--- src/rtl/cv1k_pkg.sv ---
// cv1k_pkg: shared constants and types for the CV1K CS4 serial bridge.
//   - region codes decoded from A23-A22
//   - register select codes (A1-A0) inside the bridge region
//   - serial engine state encoding
//   - key value that releases the peripheral (audio) reset
package cv1k_pkg;

    localparam logic [1:0] REG_U2     = 2'd0;
    localparam logic [1:0] REG_AUDIO  = 2'd1;
    localparam logic [1:0] REG_BRIDGE = 2'd3;

    localparam logic [1:0] AL_DATA  = 2'b00;  // tx push / rx pop
    localparam logic [1:0] AL_CTRL  = 2'b01;  // legacy bit-bang / status
    localparam logic [1:0] AL_SETUP = 2'b10;  // device_ready key
    localparam logic [1:0] AL_START = 2'b11;  // frame start, nibble count

    localparam logic [3:0] SETUP_KEY = 4'b1110;

    typedef enum logic [2:0] {
        ST_IDLE  = 3'd0,
        ST_SETUP = 3'd1,
        ST_LO    = 3'd2,
        ST_HI    = 3'd3,
        ST_HOLD  = 3'd4
    } eng_st_t;

endpackage

--- src/rtl/cv1k_serial_bridge_if.sv ---
// cv1k_serial_bridge_if: SH-3 CS4 bus as seen by the bridge.
//   cs4, sh3_rd, sh3_we  active-low strobes from the CPU
//   addr_high            A23-A22 region code
//   addr_low             A1-A0 register select (bridge region)
//   data_in / data_out   nibble data bus, split by direction
//   data_oe              bridge drives the pad during region-3 reads
//   sh3_wait             active-low wait back to the CPU
// master = CPU side, slave = bridge side.
interface cv1k_serial_bridge_if #(
    parameter int DATA_W = 4
);
    logic              cs4;
    logic              sh3_rd;
    logic              sh3_we;
    logic [1:0]        addr_high;
    logic [1:0]        addr_low;
    logic [DATA_W-1:0] data_in;
    logic [DATA_W-1:0] data_out;
    logic              data_oe;
    logic              sh3_wait;

    modport master (
        output cs4, sh3_rd, sh3_we, addr_high, addr_low, data_in,
        input  data_out, data_oe, sh3_wait
    );

    modport slave (
        input  cs4, sh3_rd, sh3_we, addr_high, addr_low, data_in,
        output data_out, data_oe, sh3_wait
    );
endinterface

--- src/rtl/cv1k_ser_shifter.sv ---
// cv1k_ser_shifter: serial frame engine for the EEPROM/RTC device.
//   i_clk, i_rst   clock, synchronous active-high reset
//   i_start        one-cycle start, honoured only when idle
//   i_nib          frame length in nibbles (already range checked)
//   i_tx           transmit buffer; the low L bits form the frame
//   i_rx_pop       shift the received window left by one nibble
//   o_rx_nib       top nibble of the received L-bit window
//   o_busy         engine not idle
//   o_ser_ce/clk/di engine drive of the serial pins (0 when idle)
//   i_ser_do       serial data from the device
// Frame: SETUP, then L x (LO, HI), then HOLD, each CLK_DIV clocks.
// ser_do is sampled on the LO->HI edge, MSB-first.
module cv1k_ser_shifter
    import cv1k_pkg::*;
#(
    parameter int DATA_W  = 4,
    parameter int SHIFT_W = 16,
    parameter int CLK_DIV = 4
) (
    input  logic               i_clk,
    input  logic               i_rst,
    input  logic               i_start,
    input  logic [DATA_W-1:0]  i_nib,
    input  logic [SHIFT_W-1:0] i_tx,
    input  logic               i_rx_pop,
    output logic [DATA_W-1:0]  o_rx_nib,
    output logic               o_busy,
    output logic               o_ser_ce,
    output logic               o_ser_clk,
    output logic               o_ser_di,
    input  logic               i_ser_do
);

    localparam int NIB_MAX = SHIFT_W / DATA_W;
    localparam int NIB_W   = $clog2(NIB_MAX + 1);
    localparam int LEN_W   = $clog2(SHIFT_W + 1);
    localparam int DIV_W   = (CLK_DIV > 1) ? $clog2(CLK_DIV) : 1;

    eng_st_t              r_st, w_nxt;
    logic [DIV_W-1:0]     r_div;
    logic [LEN_W-1:0]     r_left;   // bits still to send, including current
    logic [SHIFT_W-1:0]   r_sh;     // tx frame, current bit at MSB
    logic [SHIFT_W-1:0]   r_rx;
    logic [NIB_W-1:0]     r_rdn;    // nibbles in the received window
    logic [LEN_W-1:0]     w_len;
    logic [SHIFT_W-1:0]   w_rx_al;
    logic                 w_tick;

    assign w_tick = (r_div == DIV_W'(CLK_DIV - 1));
    assign w_len  = LEN_W'(int'(i_nib) * DATA_W);

    always_ff @(posedge i_clk) begin
        if (i_rst) r_st <= ST_IDLE;
        else       r_st <= w_nxt;
    end

    always_comb begin
        w_nxt = r_st;
        case (r_st)
            ST_IDLE:  if (i_start) w_nxt = ST_SETUP;
            ST_SETUP: if (w_tick)  w_nxt = ST_LO;
            ST_LO:    if (w_tick)  w_nxt = ST_HI;
            ST_HI:    if (w_tick)  w_nxt = (r_left == LEN_W'(1)) ? ST_HOLD : ST_LO;
            ST_HOLD:  if (w_tick)  w_nxt = ST_IDLE;
            default:               w_nxt = ST_IDLE;
        endcase
    end

    always_ff @(posedge i_clk) begin
        if (i_rst) begin
            r_div  <= '0;
            r_left <= '0;
            r_sh   <= '0;
            r_rx   <= '0;
            r_rdn  <= NIB_W'(NIB_MAX);
        end else begin
            r_div <= (r_st == ST_IDLE || w_tick) ? '0 : r_div + DIV_W'(1);
            if (r_st == ST_IDLE) begin
                if (i_start) begin
                    // left-align the L-bit frame so the first bit sits at the MSB
                    r_sh   <= i_tx << (SHIFT_W - int'(w_len));
                    r_rx   <= '0;
                    r_left <= w_len;
                    r_rdn  <= NIB_W'(i_nib);
                end else if (i_rx_pop) begin
                    r_rx <= r_rx << DATA_W;
                end
            end
            if (r_st == ST_LO && w_tick)
                r_rx <= {r_rx[SHIFT_W-2:0], i_ser_do};
            if (r_st == ST_HI && w_tick) begin
                r_sh   <= r_sh << 1;
                r_left <= r_left - LEN_W'(1);
            end
        end
    end

    // Read-out is taken from the top of the L-bit window, so a short
    // frame still returns its first received nibble first.
    assign w_rx_al  = r_rx >> ((int'(r_rdn) - 1) * DATA_W);
    assign o_rx_nib = w_rx_al[DATA_W-1:0];

    assign o_busy    = (r_st != ST_IDLE);
    assign o_ser_ce  = o_busy;
    assign o_ser_clk = (r_st == ST_HI);
    assign o_ser_di  = (r_st == ST_LO || r_st == ST_HI) ? r_sh[SHIFT_W-1] : 1'b0;

endmodule

--- src/rtl/cv1k_serial_bridge.sv ---
// cv1k_serial_bridge: CS4 bus bridge between the SH-3 and board peripherals.
//   i_clk, i_rst     clock, synchronous active-high reset
//   bus              CPU bus (cv1k_serial_bridge_if.slave)
//   o_dev_cs_n       active-low chip select per region 0..NUM_CS-1
//   o_dev_re_n/we_n  region-0 read/write strobes
//   o_ser_ce/clk/di  serial device pins (engine when busy, legacy reg when idle)
//   i_ser_do         serial data from the device
//   o_device_ready   sticky, set by the setup key; releases audio reset
// Optional feature macro: CV1K_WAIT_EN -- stretches region-3 accesses with
// sh3_wait and holds data/start accesses until the engine is idle instead
// of dropping them.
module cv1k_serial_bridge
    import cv1k_pkg::*;
#(
    parameter int DATA_W   = 4,
    parameter int NUM_CS   = 3,
    parameter int SHIFT_W  = 16,
    parameter int CLK_DIV  = 4,
    parameter int WAIT_CYC = 2
) (
    input  logic                 i_clk,
    input  logic                 i_rst,
    cv1k_serial_bridge_if.slave  bus,
    output logic [NUM_CS-1:0]    o_dev_cs_n,
    output logic                 o_dev_re_n,
    output logic                 o_dev_we_n,
    output logic                 o_ser_ce,
    output logic                 o_ser_clk,
    output logic                 o_ser_di,
    input  logic                 i_ser_do,
    output logic                 o_device_ready
);

    localparam int NIB_MAX = SHIFT_W / DATA_W;

    logic               r_act_q;
    logic [SHIFT_W-1:0] r_tx;
    logic [2:0]         r_leg;     // {ce, clk, di} legacy bit-bang
    logic               r_ready;
    logic [DATA_W-1:0]  r_dout;

    logic               w_act, w_acc, w_do, w_wr;
    logic               w_busy, w_start, w_pop, w_len_ok;
    logic [DATA_W-1:0]  w_rx_nib, w_rd_data;
    logic               w_eng_ce, w_eng_clk, w_eng_di;

    // ---------------- decode ----------------
    for (genvar r = 0; r < NUM_CS; r++) begin : g_cs
        assign o_dev_cs_n[r] = bus.cs4 | (bus.addr_high != 2'(r));
    end
    assign o_dev_re_n = bus.sh3_rd | bus.cs4 | (bus.addr_high != REG_U2);
    assign o_dev_we_n = bus.sh3_we | bus.cs4 | (bus.addr_high != REG_U2);
    assign bus.data_oe = !bus.cs4 && !bus.sh3_rd && (bus.addr_high == REG_BRIDGE);

    // ---------------- access strobe ----------------
    assign w_act = !bus.cs4 && (!bus.sh3_rd || !bus.sh3_we) && (bus.addr_high == REG_BRIDGE);
    assign w_acc = w_act && !r_act_q;
    assign w_wr  = !bus.sh3_we;

`ifdef CV1K_WAIT_EN
    localparam int WC_W = $clog2(WAIT_CYC + 2);
    logic            r_pend;
    logic [WC_W-1:0] r_wcnt;
    logic            w_blk;

    // data/start accesses during a frame are parked and replayed at idle
    assign w_blk = w_busy && (bus.addr_low == AL_DATA || bus.addr_low == AL_START);
    assign w_do  = (w_acc && !w_blk) || (r_pend && !w_busy && w_act);

    always_ff @(posedge i_clk) begin
        if (i_rst) begin
            r_pend <= 1'b0;
            r_wcnt <= '0;
        end else begin
            if (w_acc && w_blk)         r_pend <= 1'b1;
            else if (!w_busy || !w_act) r_pend <= 1'b0;
            if (w_do)                   r_wcnt <= WC_W'(WAIT_CYC);
            else if (r_wcnt != '0)      r_wcnt <= r_wcnt - WC_W'(1);
        end
    end

    assign bus.sh3_wait = !(r_pend || (r_wcnt != '0));
`else
    assign w_do         = w_acc;
    assign bus.sh3_wait = 1'b1;
`endif

    // ---------------- register map ----------------
    assign w_len_ok = (bus.data_in != '0) && (int'(bus.data_in) <= NIB_MAX);
    assign w_start  = w_do && w_wr && (bus.addr_low == AL_START) && !w_busy && w_len_ok;
    assign w_pop    = w_do && !w_wr && (bus.addr_low == AL_DATA) && !w_busy;

    always_comb begin
        w_rd_data = '0;
        case (bus.addr_low)
            AL_DATA: w_rd_data = w_busy ? '0 : w_rx_nib;
            AL_CTRL: w_rd_data = DATA_W'({w_busy, r_ready, 1'b0, i_ser_do});
            default: w_rd_data = '0;
        endcase
    end

    always_ff @(posedge i_clk) begin
        if (i_rst) begin
            r_act_q <= 1'b0;
            r_tx    <= '0;
            r_leg   <= '0;
            r_ready <= 1'b0;
            r_dout  <= '0;
        end else begin
            r_act_q <= w_act;
            if (w_do && w_wr) begin
                case (bus.addr_low)
                    AL_DATA:  if (!w_busy) r_tx <= {r_tx[SHIFT_W-DATA_W-1:0], bus.data_in};
                    AL_CTRL:  if (!w_busy) r_leg <= bus.data_in[2:0];
                    AL_SETUP: if (bus.data_in == DATA_W'(SETUP_KEY)) r_ready <= 1'b1;
                    default: ;
                endcase
            end
            // read data is latched on the strobe so the pop cannot disturb it
            if (w_do && !w_wr) r_dout <= w_rd_data;
        end
    end

    assign bus.data_out   = r_dout;
    assign o_device_ready = r_ready;

    // ---------------- serial engine ----------------
    cv1k_ser_shifter #(
        .DATA_W  (DATA_W),
        .SHIFT_W (SHIFT_W),
        .CLK_DIV (CLK_DIV)
    ) u_shifter (
        .i_clk     (i_clk),
        .i_rst     (i_rst),
        .i_start   (w_start),
        .i_nib     (bus.data_in),
        .i_tx      (r_tx),
        .i_rx_pop  (w_pop),
        .o_rx_nib  (w_rx_nib),
        .o_busy    (w_busy),
        .o_ser_ce  (w_eng_ce),
        .o_ser_clk (w_eng_clk),
        .o_ser_di  (w_eng_di),
        .i_ser_do  (i_ser_do)
    );

    // engine owns the pins while busy; legacy register otherwise
    assign o_ser_ce  = w_busy ? w_eng_ce  : r_leg[2];
    assign o_ser_clk = w_busy ? w_eng_clk : r_leg[1];
    assign o_ser_di  = w_busy ? w_eng_di  : r_leg[0];

endmodule

--- src/flat_wrapper.sv ---
// flat-port wrapper written by rule: the top's interface ports become plain ports
module cv1k_serial_bridge_flat import cv1k_pkg::*;
#(
    parameter int DATA_W   = 4,
    parameter int NUM_CS   = 3,
    parameter int SHIFT_W  = 16,
    parameter int CLK_DIV  = 4,
    parameter int WAIT_CYC = 2
)
  (i_clk, i_rst, o_dev_cs_n, o_dev_re_n, o_dev_we_n, o_ser_ce, o_ser_clk, o_ser_di, i_ser_do, o_device_ready, bus_cs4, bus_sh3_rd, bus_sh3_we, bus_addr_high, bus_addr_low, bus_data_in, bus_data_out, bus_data_oe, bus_sh3_wait);
  cv1k_serial_bridge_if #(.DATA_W(DATA_W)) bus_i ();
  input  logic i_clk;
  input  logic i_rst;
  output logic [NUM_CS-1:0] o_dev_cs_n;
  output logic o_dev_re_n;
  output logic o_dev_we_n;
  output logic o_ser_ce;
  output logic o_ser_clk;
  output logic o_ser_di;
  input  logic i_ser_do;
  output logic o_device_ready;
  input wire logic [$bits(bus_i.cs4)-1:0] bus_cs4;
  input wire logic [$bits(bus_i.sh3_rd)-1:0] bus_sh3_rd;
  input wire logic [$bits(bus_i.sh3_we)-1:0] bus_sh3_we;
  input wire logic [$bits(bus_i.addr_high)-1:0] bus_addr_high;
  input wire logic [$bits(bus_i.addr_low)-1:0] bus_addr_low;
  input wire logic [$bits(bus_i.data_in)-1:0] bus_data_in;
  output wire logic [$bits(bus_i.data_out)-1:0] bus_data_out;
  output wire logic [$bits(bus_i.data_oe)-1:0] bus_data_oe;
  output wire logic [$bits(bus_i.sh3_wait)-1:0] bus_sh3_wait;
  assign bus_i.cs4 = bus_cs4;
  assign bus_i.sh3_rd = bus_sh3_rd;
  assign bus_i.sh3_we = bus_sh3_we;
  assign bus_i.addr_high = bus_addr_high;
  assign bus_i.addr_low = bus_addr_low;
  assign bus_i.data_in = bus_data_in;
  assign bus_data_out = bus_i.data_out;
  assign bus_data_oe = bus_i.data_oe;
  assign bus_sh3_wait = bus_i.sh3_wait;
  cv1k_serial_bridge #(.DATA_W(DATA_W), .NUM_CS(NUM_CS), .SHIFT_W(SHIFT_W), .CLK_DIV(CLK_DIV), .WAIT_CYC(WAIT_CYC)) u_core (.i_clk(i_clk), .i_rst(i_rst), .bus(bus_i), .o_dev_cs_n(o_dev_cs_n), .o_dev_re_n(o_dev_re_n), .o_dev_we_n(o_dev_we_n), .o_ser_ce(o_ser_ce), .o_ser_clk(o_ser_clk), .o_ser_di(o_ser_di), .i_ser_do(i_ser_do), .o_device_ready(o_device_ready));
endmodule
--- config.mk ---
export PLATFORM = asap7
export DESIGN_NAME = cv1k_serial_bridge_flat
export DESIGN_NICKNAME = d
export VERILOG_FILES = /design/src/rtl/cv1k_pkg.sv /design/src/rtl/cv1k_serial_bridge_if.sv /design/src/rtl/cv1k_ser_shifter.sv /design/src/rtl/cv1k_serial_bridge.sv /design/src/flat_wrapper.sv
export SDC_FILE = /design/constraint.sdc
export NUM_CORES = 1
export LEC_CHECK = 0
export BUFFER_PORTS_ARGS = -buffer_cell BUFx2_ASAP7_75t_R
export CAP_MARGIN = 10
export CORE_MARGIN = 1
export CORE_UTILIZATION = 55
export CORNER = TC
export CTS_CLUSTER_DIAMETER = 50
export CTS_CLUSTER_SIZE = 14
export DETAILED_ROUTE_END_ITERATION = 8
export HOLD_SLACK_MARGIN = 2.0
export PLACE_DENSITY = 0.82
export SLEW_MARGIN = 0
export SYNTH_ARGS = -nofsm -noshare
export SYNTH_HDL_FRONTEND = slang
export SYNTH_SLANG_ARGS = --single-unit
--- constraint.sdc ---
# times in ps, capacitances in fF
create_clock -name i_clk -period 310 [get_ports i_clk]
set_input_delay 62 -clock i_clk [delete_from_list [all_inputs] [get_ports i_clk]]
set_output_delay 62 -clock i_clk [all_outputs]
set_load 1 [all_outputs]
Yosys cells after proc, flatten, opt, wreduce, memory -nomap -nowiden
Index checks and enable logic that the tools add are counted.

storage, ports and cells
  register bits = 70
  word-level logic and storage cells = 109

operators by class
  $lt $le $gt $ge = 1
  shift operators = 2
  $add $sub $neg = 4
  equality and inequality tests = 18
  reduce and logical (&&, ||, !) cells = 41
  muxes and demuxes = 23
  bitwise gates (word level) = 8

operators with widths
  kind                                                                               count
  16-bit two-way mux                                                                 7
  16-bit by 32-bit left shift with 16-bit output                                     1
  16-bit by 32-bit right shift with 4-bit output                                     1
  3-bit two-way mux                                                                  6
  1-bit logical AND                                                                  15
  5-bit two-way mux                                                                  3
  3-bit case mux with 5 select lines                                                 1
  2-bit inequality test (second input constant)                                      6
  3-bit AND reduction                                                                3
  2-bit == test (second input constant)                                              4
  4-bit case mux with 2 select lines                                                 1
  2-bit nonzero test                                                                 4
  1-bit OR                                                                           7
  3-bit by 2-bit == test with 1-bit output (second input constant)                   2
  2-bit AND reduction                                                                3
  3-bit nonzero test                                                                 2
  5-bit by 5-bit subtractor with 6-bit output (first input constant)                 1
  5-bit by 1-bit == test with 1-bit output (second input constant)                   1
  1-bit logical NOT                                                                  5
  5-bit AND reduction                                                                1
  5-bit by 1-bit subtractor with 5-bit output (second input constant)                1
  4-bit == test (second input constant)                                              1
  4-bit by 3-bit less-or-equal comparator with 1-bit output (second input constant)  1
  1-bit two-way mux                                                                  4
  13 further kinds                                                                   16

Logic depth before layout (Yosys ltp)
Gate-level depths: netlist (run 1).

  depth in word-level cells = 12
  depth in mapped cells = 8
  gate-level depth less buffers = 5

By module
From an unflattened synthesis (run 1), not the netlist that was laid out.

unflattened totals
  cells, all modules = 458
  area total of the unflattened synthesis = 57.401 um^2

by module, submodules not included
  module              area an instance (um^2)  cells each  times used
  cv1k_ser_shifter    39.337                   305         1
  cv1k_serial_bridge  18.065                   153         1

Worst setup path after synthesis (run 1)
No wires, ideal clock.

  path type = input -> register
  start point = input port bus_data_in[1]
  end point = register u_core.u_shifter.r_rx[0]
  buffers on the path = 3
  path slack = 29.2 ps
  arrival time = 259.3 ps
  setup time = 21.5 ps
  stages on the path = 8
  path through = BUFx3 OR3x1 AND3x1 BUFx3 AO31x2 BUFx6f OR3x1 AOI21x1

on the way
  cells in the longest elaborated chain, start to end = 6

ends and longest elaborated chain
  element                                                                                                 line                      RTL
  start, declared                                                                                         flat_wrapper.sv:27        input wire logic [$bits(bus_i.data_in)-1:0] bus_data_in;
  4-bit by 3-bit less-or-equal comparator with 1-bit output / 4-bit nonzero test (equally long branches)  cv1k_serial_bridge.sv:89  assign w_len_ok = (bus.data_in != '0) && (int'(bus.data_in) <= NIB_MAX);
  1-bit logical AND (*)                                                                                   cv1k_serial_bridge.sv:89
  1-bit logical AND (*)                                                                                   cv1k_serial_bridge.sv:90  assign w_start = w_do && w_wr && (bus.addr_low == AL_START) && !w_busy && w_len_ok;
  16-bit two-way mux                                                                                      cv1k_ser_shifter.sv:79    if (i_start) begin
  16-bit two-way mux                                                                                      cv1k_ser_shifter.sv:78    if (r_st == ST_IDLE) begin
  16-bit two-way mux                                                                                      cv1k_ser_shifter.sv:89    if (r_st == ST_LO && w_tick)
  end signal, assigned                                                                                    cv1k_ser_shifter.sv:86    r_rx <= r_rx << DATA_W;
  end signal, assigned                                                                                    cv1k_ser_shifter.sv:90    r_rx <= {r_rx[SHIFT_W-2:0], i_ser_do};
  end, declared                                                                                           cv1k_ser_shifter.sv:43    logic [SHIFT_W-1:0] r_rx;

Mark *: on every way between the ends. The rest lies on a longest branch, timed or not. The select of a mux whose other input is x is not followed.
A chain may end at the register's enable or synchronous reset.

Worst setup path after layout (run 1)
  start point = register u_core.u_shifter.r_st[0]
  end point = output port o_ser_di

on the way
  cells in the longest elaborated chain, start to end = 4

ends and longest elaborated chain
  element                                   line                       RTL
  start, declared                           cv1k_ser_shifter.sv:39     eng_st_t r_st, w_nxt;
  start signal, assigned                    cv1k_ser_shifter.sv:54     else r_st <= w_nxt;
  3-bit by 2-bit == test with 1-bit output  cv1k_ser_shifter.sv:106    assign o_ser_di = (r_st == ST_LO || r_st == ST_HI) ? r_sh[SHIFT_W-1] : 1'b0;
  1-bit logical OR                          cv1k_ser_shifter.sv:106
  1-bit two-way mux                         cv1k_ser_shifter.sv:106
  1-bit two-way mux (*)                     cv1k_serial_bridge.sv:150  assign o_ser_di = w_busy ? w_eng_di : r_leg[0];
  end, declared                             flat_wrapper.sv:19         output logic o_ser_di;

Mark *: on every way between the ends. The rest lies on a longest branch, timed or not.

==> summary.md, run 1 <==
| Metric | Value |
|---|---|
| Max-Cap Viols | `0` |
| Launch point of the critical path | `u_core.u_shifter.r_st[0]$_SDFFE_PP0P_` |
| Maximum number of pins on one net before global-route repair | `27` |
| Req. time, crit path | `248 ps` |
| Number of global-route vias before repair | `4043` |
| Horizontal die dimension | `12.5 um` |
| Buffering stage count on the worst path with inverters included | `3` |
| Wire length on M3 | `563 um` |
| Non-filler cells, final | `587` |
| Crit Reg-Reg Startpoint | `u_core.u_shifter.r_st[1]$_SDFFE_PP0P_` |
| Post-route fraction of the period consumed by the critical path | `97.7%` |
| Fmax | `3300 MHz` |
| Number of buffers between clock root and the deepest sink | `2` |
| Register-to-register setup slack | `8 ps` |
| Cell type with the largest total area after synthesis | `DFFHQNx1` |
| Placer's final routability congestion estimate | `0.561` |
| Setup ws final | `7.10 ps` |
| Crit. path cell count | `6` |
| Critical path peak fanout | `5` |
| Synth Instances | `475` |
| Largest incremental delay on the critical path | `61 ps` |
| Fin Clk Skew | `6.28 ps` |
| # H-tree levels | `3` |
| Portion of synthesized cell area occupied by the leading cell type | `33.9%` |
| CP dominant cell by count | `BUFx3` |
| Pins Over Slew Limit | `0` |
| Synth Register Bits | `70` |
| Worst reg-to-reg path cell count | `8` |
| Net count after synthesis | `489` |
| Chip height | `12.5 um` |
| Worst path slowest cell | `DFFHQNx1` |
| Worst-skew pair later-pin latency | `66 ps` |
| Root buf cell | `BUFx2` |
| First-pass GRT wire length | `1.90 mm` |
| Worst hold-check path type | `input port to register` |
| Worst path cell trace | `BUFx3 -> INVx2 -> OR3x1 -> OA21x2 -> NOR2x1 -> BUFx3` |
| Mean area per synthesized cell | `0.127 um2` |
| Share of final-layout standard cells stronger than drive strength 1 | `34.4%` |
| Pre-CTS setup slack | `19.2 ps` |
| Family of cells with the greatest summed delay on the critical path | `flip-flops` |
| Core area | `107 um2` |
| Share of synthesized flip-flops with an asynchronous set or reset | `0%` |
| Worst vdd rail ir drop | `3.25 mV` |
| Sequential fraction of the synthesis area | `33.9%` |
| Inserted Diodes | `0` |
| Kind of capture point of the worst setup path | `output pin` |
| PwrDens | `7590 nW/um2` |
| Transition time at the pin with the least slew margin | `103 ps` |
| CTS clock-pin slew for the worst setup and hold paths | `36 ps` |
| Worst R2R End | `u_core.u_shifter.r_sh[14]$_SDFFE_PP0P_` |
| Distinct cell type count after synthesis | `38` |
| Number of failing hold endpoints at the final stage | `0` |
| Top cells by area in the synthesized netlist | `DFFHQNx1 34%, OR3x1 6.1%, AO21x1 6.0%` |
| RSZ-0062 raised after global routing | `yes` |
| Post-Route WL | `1.18 mm` |
| Final setup vio count | `0` |
| First-pass detailed-route iteration total | `4` |
| Area Overhead vs Synth | `9.29%` |
| Post-Synthesis Cell Area | `60.1 um2` |
| Number of core rows | `38` |
| Most used flip-flop cell after synthesis | `DFFHQNx1` |
| Launching element type of the critical path | `register` |
| Run status | `complete, no violations` |
| Critical Path End | `o_ser_di` |
| Path type of the worst setup path | `register to output pin` |
| Violation count after the first detailed-route iteration | `139` |
| Average wire per cell in the routed design | `2.01 um` |
| All-Layer GR Usage | `9.57%` |
| Total vias in the final route | `4446` |
| Utilization of the core after routing | `61.5%` |
| CTS hold repair buffers | `0` |
| Number of CTS-inserted buffers | `9` |
| Post-layout net count | `520` |
| Routed via count divided by cell count | `7.57` |
| Boundary Pins | `29` |
| Shortest period the worst path allows | `303 ps` |
| Initial Utilization | `56.2%` |
| Tightest slew margin relative to the limit | `67.8%` |
| Critical path arrival | `241 ps` |
| Length of routed M4 wiring | `125 um` |
| Overflow after GRT | `0` |
| Clock sink count | `70` |
| Port buffer count | `27` |
| Routed M2 length | `469 um` |
| Detail Placement HPWL | `859 um` |
| Antenna Nets Post-Route | `0` |
| TritonCTS clock tree | `built` |
| Placed cell count | `562` |
| Area of the die | `155 um2` |
| Number of warning messages in the yosys log | `1` |
| Leak Pwr | `65.5 nW` |
| DRC Markers | `0` |
| Power, Total | `499 uW` |
cell usage in the layout (no fill, tap or decap), types with 2 or more instances in the layout:
cell      instances
OR4x1             6
OAI22x1           8
AOI211x1          3
DFFHQNx1         70
AND2x2           15
OA211x2          26
INVx1            40
BUFx4f            2
BUFx3            28
BUFx2            37
NAND3x1           2
OR3x1            42
AO21x1           41
AOI221x1         13
OA21x2           24
AO31x2            2
BUFx6f            2
OR5x1             4
OAI21x1           6
AOI21x1          18
AO32x1            4
AND5x1            6
AND4x1            9
XNOR2x2           3
OR3x2             2
NAND2x1          34
AND3x1           11
OR2x2            22
AOI22x1           2
INVx3             2
NOR2x1           15
power breakdown:
part | internal [mW] | switching, mW | total, mW
logic | 0.0146 | 0.0260 | 0.0406
clock network | 0.0935 | 0.0945 | 0.188
registers | 0.268 | 0.00216 | 0.270
total | 0.376 | 0.123 | 0.499
logic make-up after synthesis:
group           count (synthesis)  synth area share (%)
simple gates                  172                  26.9
compound gates                150                  29.9
buf+inv                        78                  8.15
flops                          70                  33.9
xor+xnor                        4                  1.07
other cells                     1                0.0727
state kept, by name, summed over array words and instances (netlist names):
name / flops
u_core.bus.data_out: 4
u_core.o_device_ready: 1
u_core.r_act_q: 1
u_core.r_leg: 3
u_core.r_tx: 16
u_core.u_shifter.r_div: 2
u_core.u_shifter.r_left: 5
u_core.u_shifter.r_rdn: 3
u_core.u_shifter.r_rx: 16
u_core.u_shifter.r_sh: 16
u_core.u_shifter.r_st: 3
worst min-delay path by stage:
stage                                            endpoint  depth (start not counted)  slack [ps]                             startpoint
floorplan           u_core.u_shifter.r_sh[0]$_SDFFE_PP0P_                          1          56  u_core.u_shifter.r_sh[0]$_SDFFE_PP0P_
global placement    u_core.u_shifter.r_sh[0]$_SDFFE_PP0P_                          1          58  u_core.u_shifter.r_sh[0]$_SDFFE_PP0P_
detailed placement  u_core.u_shifter.r_sh[0]$_SDFFE_PP0P_                          1          58  u_core.u_shifter.r_sh[0]$_SDFFE_PP0P_
CTS                             u_core.r_act_q$_SDFF_PP0_                          2          13                             bus_sh3_we
global route                    u_core.r_act_q$_SDFF_PP0_                          2          11                             bus_sh3_we
finish                          u_core.r_act_q$_SDFF_PP0_                          2          13                             bus_sh3_we
stage by stage:
stage | hold slack (ps) | TNS [ps] | cell area (um2)
6_report | 13.1 | 0 | 65.7
5_1_grt | 10.9 | -3.10 | 65.7
4_1_cts | 12.9 | 0 | 65.4
3_5_place_dp | 58.2 | 0 | 63.1
3_3_place_gp | 57.9 | 0 | 63.1
2_1_floorplan | 55.5 | 0 | 60.1
synth_stat cells, types with 2 or more instances:
cell type / n
OA211x2: 26
XNOR2x2: 3
AND4x1: 9
NOR2x1: 15
AOI221x1: 13
OR2x2: 22
AO31x2: 2
NAND2x1: 34
OAI22x1: 8
INVx1: 42
OA21x2: 24
DFFHQNx1: 70
OR3x2: 2
NAND3x1: 2
AND3x1: 11
OR4x1: 6
AND5x1: 6
BUFx3: 5
AO32x1: 4
BUFx6f: 5
OAI21x1: 6
AOI22x1: 2
OR3x1: 42
AND2x2: 15
OR5x1: 4
AOI211x1: 3
BUFx2: 26
AOI21x1: 18
AO21x1: 41
metal layers:
metal	GRT usage, %	up-vias	share of wire [%]
M1	-	1761	-
M2	23.4	2393	40
M3	18.1	272	48
M4	2.82	20	11
M5	2.50	0	1.7
M6	0	0	0
M7	0	-	0
cell type report:
class	count	area, um2
tap	76	2.22
inverter	42	1.88
clock buffer	15	1.68
sequential	70	20.4
multi-input combinational	326	34.8
timing repair buffer	56	4.64
tie	1	0.0437
fill	535	41.2
clock inverter	1	0.0729
what timing repair did:
action	4_1_cts	5_1_grt
resized for setup	0	4
endpoints found under the hold margin	0	0
setup endpoints to repair	1	1
pin swaps	0	1
setup buffers	6	3
Note: power is estimated with default switching activity, not from simulation.
==> run 2: changes to the inputs <==
--- a/config.mk
+++ b/config.mk
@@ -5,7 +5,6 @@
 export SDC_FILE = /design/constraint.sdc
 export NUM_CORES = 1
 export LEC_CHECK = 0
-export BUFFER_PORTS_ARGS = -buffer_cell BUFx2_ASAP7_75t_R
 export CAP_MARGIN = 10
 export CORE_MARGIN = 1
 export CORE_UTILIZATION = 55
@@ -13,8 +12,9 @@
 export CTS_CLUSTER_DIAMETER = 50
 export CTS_CLUSTER_SIZE = 14
 export DETAILED_ROUTE_END_ITERATION = 8
+export DONT_BUFFER_PORTS = 1
 export HOLD_SLACK_MARGIN = 2.0
-export PLACE_DENSITY = 0.82
+export PLACE_DENSITY = 0.8
 export SLEW_MARGIN = 0
 export SYNTH_ARGS = -nofsm -noshare
 export SYNTH_HDL_FRONTEND = slang
==> run 2 against run 1 <==
Clock-buffer cell count decreased by 1. Cell area decreased by 5.4%. Global-route usage decreased by 0.13 points. Power decreased by 9.1%. Critical path depth decreased by 1. Worst hold slack got worse by 3.1 ps. Via count decreased by 1.8%. Critical endpoint unchanged. Largest cell class unchanged.
==> summary.md, run 2 (synthesis gave the netlist of run 1 again) <==
| Metric | Value |
|---|---|
| Worst path cell trace | `BUFx3 -> INVx1 -> OR3x1 -> OA21x2 -> NOR2x1` |
| Boundary Pins | `29 (unchanged)` |
| Commonest non-fill, non-tap cells in the layout | `70 x DFFHQNx1, 42 x INVx1, 42 x OR3x1` |
| Transition time at the pin with the least slew margin | `157 ps (+54.1 ps)` |
| Tightest slew margin relative to the limit | `50.9% (-17 points)` |
| Post-Route WL | `1.16 mm (-1.4%)` |
| PwrDens | `7290 nW/um2 (-3.9%)` |
| Core area | `107 um2 (unchanged)` |
| Fmax | `3390 MHz (+2.7%)` |
| Path type of the worst setup path | `register to output pin` |
| Number of fillers in the final layout | `553 (+3.4%)` |
| Antenna Nets Post-Route | `0 (unchanged)` |
| TritonCTS clock tree | `built` |
| Family of cells with the greatest summed delay on the critical path | `flip-flops` |
| Number of CTS-inserted buffers | `9 (unchanged)` |
| Root buf cell | `BUFx2` |
| All-Layer GR Usage | `9.44% (-0.13 points)` |
| Worst-skew pair later-pin latency | `63 ps (-3 ps)` |
| Area Overhead vs Synth | `3.35%` |
| Routed via count divided by cell count | `7.98 (+5.3%)` |
| Overflow after GRT | `0 (unchanged)` |
| Kind of capture point of the worst setup path | `output pin` |
| Average wire per cell in the routed design | `2.12 um (+5.9%)` |
| Req. time, crit path | `248 ps (about the same)` |
| CTS clock-pin slew for the worst setup and hold paths | `32 ps (-4 ps)` |
| First-pass detailed-route iteration total | `3 (-1)` |
| Pins Over Slew Limit | `0 (unchanged)` |
| Max-Cap Viols | `0 (unchanged)` |
| Placer's final routability congestion estimate | `0.603 (+7.4%)` |
| Post-CTS resize count | `0 (unchanged)` |
| Maximum number of pins on one net before global-route repair | `30 (+11%)` |
| Horizontal die dimension | `12.5 um (unchanged)` |
| Shortest period the worst path allows | `295 ps (-7.89 ps)` |
| Clock sink count | `70 (unchanged)` |
| Violation count after the first detailed-route iteration | `112 (-19%)` |
| Setup TNS Final | `0 ps (unchanged)` |
| Total vias in the final route | `4364 (-1.8%)` |
| Initial Utilization | `56.2% (unchanged)` |
| Critical path peak fanout | `6 (+1)` |
| Worst hold-check path type | `input port to register` |
| Share of final-layout standard cells stronger than drive strength 1 | `28.5% (-6.0 points)` |
| Worst hold slack across all endpoints | `9.98 ps (-3.12 ps)` |
| Fin Clk Skew | `5.70 ps (-0.577 ps)` |
| Port buffer count | `0 (-100%)` |
| Chip height | `12.5 um (unchanged)` |
| Number of core rows | `38 (unchanged)` |
| Largest incremental delay on the critical path | `62 ps (about the same)` |
| Detail Placement HPWL | `827 um (-3.7%)` |
| Non-filler cells, final | `547 (-6.8%)` |
| # H-tree levels | `3 (unchanged)` |
| Number of failing hold endpoints at the final stage | `0 (unchanged)` |
| Worst path slowest cell | `DFFHQNx1` |
| Leading cell type in the layout, fill and taps excluded | `DFFHQNx1` |
| Wire length on M3 | `532 um (-5.5%)` |
| Power, Total | `453 uW (-9.1%)` |
| Number of global-route vias before repair | `3813 (-5.7%)` |
| Inserted Diodes | `0 (unchanged)` |
| Number of buffers between clock root and the deepest sink | `2 (unchanged)` |
| RSZ-0062 raised after global routing | `no` |
| DRC Markers | `0 (unchanged)` |
| Register-to-register setup slack | `23 ps (+15 ps)` |
| Buffering stage count on the worst path with inverters included | `2 (-1)` |
| Run status | `complete, no violations` |
| Length of routed M4 wiring | `141 um (+13%)` |
| Area of the die | `155 um2 (unchanged)` |
| Placed cell count | `526 (-6.4%)` |
| Post-route fraction of the period consumed by the critical path | `95.2% (-2.5 points)` |
| Launching element type of the critical path | `register` |
| Critical path arrival | `233 ps (-8 ps)` |
| Worst vdd rail ir drop | `2.25 mV (-31%)` |
| Registers with the most flip-flops | `u_core.r_tx x16, u_core.u_shifter.r_rx x16, u_core.u_shifter.r_sh x16` |
| Leak Pwr | `59.4 nW (-9.3%)` |
| First-pass GRT wire length | `1.86 mm (-2.0%)` |
| Routed M2 length | `471 um (+0.43%)` |
| Final setup vio count | `0 (unchanged)` |
| Post-layout net count | `482 (-7.3%)` |
[run 2: repair_timing]
item                       4_1_cts  5_1_grt
setup endpoints to repair        0        0
hold endpoints to repair        27        1
hold buffers                     6        1
setup buffers                    0        0
[run 2: power by group]
group          total [mW]  switching [mW]  internal, mW
Clock               0.154          0.0861        0.0680
Sequential          0.270         0.00209         0.268
Combinational      0.0289          0.0183        0.0106
Total               0.453           0.106         0.347
[run 2: layout make-up]
type / instances / area (um2) / share of cell area (%)
inverter: 42 / 1.84 / 2.96
tie: 1 / 0.0437 / 0.0704
tap: 76 / 2.22 / 3.57
timing repair buffer: 18 / 1.53 / 2.46
clock buffer: 14 / 1.33 / 2.14
sequential: 70 / 20.4 / 32.8
multi-input combinational: 326 / 34.8 / 56.0
[run 2: through the flow]
step           area (um2)  setup WS (ps)  util, %
6_report             62.1           15.0     58.1
5_1_grt              62.1           2.13     58.1
4_1_cts              62.1           13.7     58.0
3_5_place_dp         60.3           32.2     56.4
3_3_place_gp         60.3           37.4     56.4
2_1_floorplan        60.1           29.2        -
[run 2: worst paths after layout]
| kind | startpoint | endpoint | depth (start not counted) |
|---|---|---|---|
| setup / recovery | u_core.u_shifter.r_st[1]$_SDFFE_PP0P_ | o_ser_di | 5 |
| hold / removal | bus_data_in[3] | u_core.r_tx[3]$_SDFFE_PP0P_ | 1 |
| setup reg to reg | u_core.u_shifter.r_st[1]$_SDFFE_PP0P_ | u_core.u_shifter.r_rx[7]$_SDFFE_PP0P_ | 7 |
| hold reg to reg | u_core.u_shifter.r_sh[0]$_SDFFE_PP0P_ | u_core.u_shifter.r_sh[0]$_SDFFE_PP0P_ | 1 |
[run 2: per-layer routing]
metal / GRT usage (%) / part of all wire (%)
M2: 23.4 / 41
M3: 17.2 / 46
M4: 3.53 / 12
M5: 2.20 / 1.4
M6: 0 / 0
M7: 0 / 0
==> run 3: changes to the inputs <==
--- a/config.mk
+++ b/config.mk
@@ -5,6 +5,7 @@
 export SDC_FILE = /design/constraint.sdc
 export NUM_CORES = 1
 export LEC_CHECK = 0
+export ABC_AREA = 1
 export CAP_MARGIN = 10
 export CORE_MARGIN = 1
 export CORE_UTILIZATION = 55
==> run 3 against run 2 <==
First-iteration DRC count decreased by 1.8%. Cell area up 9.5%. Clock power grew 18%. Utilization rose by 2.0 points. Critical path depth up 3. Clock-buffer cell count did not move. Register-to-register slack got worse by 9 ps. Power is 9.0% higher. Largest power group unchanged.
==> summary.md, run 3 <==
| Metric | Value |
|---|---|
| CTS clock-pin slew for the worst setup and hold paths | `22 ps (-10 ps)` |
| M4 GRT Util | `2.21% (-1.3 points)` |
| Commonest non-fill, non-tap cells in the layout | `77 x INVx1, 70 x DFFHQNx1, 67 x NOR2x1` |
| Post-route fraction of the period consumed by the critical path | `95.5% (+0.36 points)` |
| Family of cells with the greatest summed delay on the critical path | `simple AND/OR/NAND/NOR gates` |
| Sequential share of power | `54.7% (-4.9 points)` |
| Boundary Pins | `29 (unchanged)` |
| Initial Utilization | `56.4% (+0.22 points)` |
| Power Internal | `374 uW (+7.8%)` |
| Area Overhead vs Synth | `6.51%` |
| Tightest slew margin relative to the limit | `28.0% (-23 points)` |
| Fmax | `3380 MHz (-0.38%)` |
| Leak Pwr | `63.6 nW (+7.0%)` |
| Comb pwr share | `8.5% (+2.1 points)` |
| Number of CTS-inserted buffers | `9 (unchanged)` |
| Number of warning messages in the yosys log | `1 (unchanged)` |
| Total vias in the final route | `4394 (+0.69%)` |
| Cell type with the largest total area after synthesis | `DFFHQNx1` |
| Routed via count divided by cell count | `6.99 (-12%)` |
| Horizontal die dimension | `12.8 um (+2.6%)` |
| Final setup vio count | `0 (unchanged)` |
| Core area | `113 um2 (+5.8%)` |
| Top cells by area in the synthesized netlist | `DFFHQNx1 32%, AOI21x1 9.5%, NOR2x1 9.2%` |
| Number of global-route vias before repair | `4104 (+7.6%)` |
| TritonCTS clock tree | `built` |
| Kind of capture point of the worst setup path | `register` |
| Worst-skew pair later-pin latency | `63 ps (about the same)` |
| Number of failing hold endpoints at the final stage | `0 (unchanged)` |
| Run status | `complete, no violations` |
| Overflow after GRT | `0 (unchanged)` |
| Most used flip-flop cell after synthesis | `DFFHQNx1` |
| Final design instance area without fill | `68.0 um2 (+9.5%)` |
| Antenna Nets Post-Route | `0 (unchanged)` |
| Clock sink count | `70 (unchanged)` |
| # H-tree levels | `3 (unchanged)` |
| Global-route M2 utilization | `20.5% (-2.9 points)` |
| Maximum number of pins on one net before global-route repair | `36 (+20%)` |
| Detail Placement HPWL | `837 um (+1.2%)` |
| Sequential fraction of the synthesis area | `32.0% (-2.0 points)` |
| Post-Synthesis Cell Area | `63.9 um2 (+6.2%)` |
| Power, Total | `494 uW (+9.0%)` |
| Pins Over Slew Limit | `0 (unchanged)` |
| Average wire per cell in the routed design | `1.87 um (-12%)` |
| Critical path arrival | `340 ps (+107 ps)` |
| Critical path peak fanout | `11 (+5)` |
| Reported net switching power | `120 uW (+13%)` |
| Synth Register Bits | `70 (unchanged)` |
| Crit. path cell count | `8 (+3)` |
| All-Layer GR Usage | `9.12% (-0.32 points)` |
| Launching element type of the critical path | `register` |
| Worst path cell trace | `NAND2x1 -> NOR2x1 -> NAND2x1 -> NOR2x1 -> AOI21x1 -> BUFx3 -> AOI22x1 -> AOI21x1` |
| Area of the die | `163 um2 (+5.2%)` |
| Share of synthesized flip-flops with an asynchronous set or reset | `0% (unchanged)` |
| Req. time, crit path | `354 ps (+106 ps)` |
| Synth Instances | `537 (+13%)` |
| Worst path slowest cell | `DFFHQNx1` |
| Path type of the worst setup path | `register to register` |
| Switching Fraction | `24.4% (+0.87 points)` |
| Max-Cap Viols | `0 (unchanged)` |
| Chip height | `12.8 um (+2.6%)` |
| Leading cell type in the layout, fill and taps excluded | `INVx1` |
| Post-Route WL | `1.18 mm (+1.3%)` |
| Busiest grt layer | `M2` |
| First-pass detailed-route iteration total | `3 (unchanged)` |
| PwrDens | `7260 nW/um2 (-0.40%)` |
| Root buf cell | `BUFx4` |
| Worst hold-check path type | `input port to register` |
| Post-layout net count | `562 (+17%)` |
| Registers with the most flip-flops | `u_core.r_tx x16, u_core.u_shifter.r_rx x16, u_core.u_shifter.r_sh x16` |
| Placer's final routability congestion estimate | `0.523 (-13%)` |
| DRC Markers | `0 (unchanged)` |
| Most frequent cell after synthesis | `INVx1` |
| Clock group share of total power | `36.8% (+2.8 points)` |
| Distinct cell type count after synthesis | `35 (-7.9%)` |
| Net count after synthesis | `551 (+13%)` |
| Share of final-layout standard cells stronger than drive strength 1 | `18.1% (-10 points)` |
| Number of fillers in the final layout | `610 (+10%)` |
| Post-detailed-placement cell area | `65.6 um2 (+8.8%)` |
| Number of core rows | `39 (+2.6%)` |
| Number of buffers between clock root and the deepest sink | `2 (unchanged)` |
| Setup TNS Final | `0 ps (unchanged)` |
| M3 demand-to-capacity share in global routing | `18.6% (+1.3 points)` |
| Largest incremental delay on the critical path | `68 ps (+6 ps)` |
| Mean area per synthesized cell | `0.119 um2 (-6.0%)` |
| Port buffer count | `0 (unchanged)` |
| First-pass GRT wire length | `1.93 mm (+3.3%)` |
| Worst vdd rail ir drop | `3.90 mV (+74%)` |
| Violation count after the first detailed-route iteration | `110 (-1.8%)` |
| Hold depth | `2 (+1)` |
| RSZ-0062 raised after global routing | `no` |
| Portion of synthesized cell area occupied by the leading cell type | `32.0% (-2.0 points)` |
| Fin Clk Skew | `4.03 ps (-1.67 ps)` |
| Transition time at the pin with the least slew margin | `230 ps (+73.4 ps)` |
| Worst reg-to-reg path cell count | `8 (+1)` |
| Inserted Diodes | `0 (unchanged)` |
| Buffering stage count on the worst path with inverters included | `1 (-1)` |
| Most common library cells after synthesis | `77 x INVx1, 70 x DFFHQNx1, 67 x NOR2x1` |
| Shortest period the worst path allows | `296 ps (+1.13 ps)` |
[run 3: changes by cell type in the layout (fill, tap and decap cells not counted), sizes merged, moves of 7 or more]
cell,previous run,this run
INV,42,81
OA211,26,1
NAND2,34,63
AND4,9,1
AO21,41,19
AOI221,13,0
BUF,32,40
OAI21,6,34
AOI21,18,52
OR3,44,14
OR2,22,1
NOR2,16,70
AND5,7,0
AOI22,2,16
[run 3: repair_timing]
item / CTS / global route
hold buffers: 4 / 5
setup buffers: 0 / 1
setup endpoints to repair: 0 / 5
resized for setup: 0 / 2
endpoints found under the hold margin: 36 / 3
[run 3: cell families after synthesis]
kind of cell    share of synthesized area, %
xor+xnor                                1.03
buf+inv                                 8.92
flops                                   32.0
simple gates                            28.6
compound gates                          29.5
other cells                           0.0685
[run 3: metrics by stage]
step           worst slack (ps)  cells  hold WS, ps  utilization (%)
4_1_cts                    7.63    623         2.05             59.7
3_5_place_dp               13.0    605         57.9             58.0
2_1_floorplan              21.2    537         56.5                -
5_1_grt                   0.526    629         1.51             60.1
6_report                   13.9    629         5.16             60.1
3_3_place_gp               19.0    605         58.9             58.0
[run 3: area by class of cell]
type	instances	area [um2]	area share, %
flip-flops and latches	70	20.4	30.0
multi-input cells	359	37.8	55.6
inverters	81	3.60	5.29
clock buffers	14	1.59	2.34
tie cells	1	0.0437	0.0643
repair buffers	26	2.32	3.41
well taps	78	2.27	3.34
[run 3: final timing paths]
path / from / to / slack, ps
worst max-delay path: u_core.u_shifter.r_st[2]$_SDFFE_PP0P_ / u_core.u_shifter.r_sh[5]$_SDFFE_PP0P_ / 14
worst min-delay path: bus_data_in[2] / u_core.r_tx[2]$_SDFFE_PP0P_ / 5
worst max register to register: u_core.u_shifter.r_st[2]$_SDFFE_PP0P_ / u_core.u_shifter.r_sh[5]$_SDFFE_PP0P_ / 14
worst min register to register: u_core.r_tx[11]$_SDFFE_PP0P_ / u_core.r_tx[11]$_SDFFE_PP0P_ / 59
[run 3: per-layer routing]
layer  part of all wire [%]  vias up  wire (um)
M3                       50      219        587
M5                      3.1        0         36
M1                        -     1767          -
M4                      9.3       27        109
M6                        0        0          0
M7                        0        -          0
M2                       38     2381        443
[run 3: power by group through the flow]
| stage | clock, mW | combinational [mW] | sequential (mW) |
|---|---|---|---|
| finish | 0.182 | 0.0421 | 0.270 |
| global route | 0.192 | 0.0441 | 0.270 |
| CTS | 0.183 | 0.0396 | 0.270 |
| detailed placement | 0 | 0.0348 | 0.282 |
| global placement | 0 | 0.0344 | 0.281 |
| floorplan | 0 | 0.0397 | 0.281 |
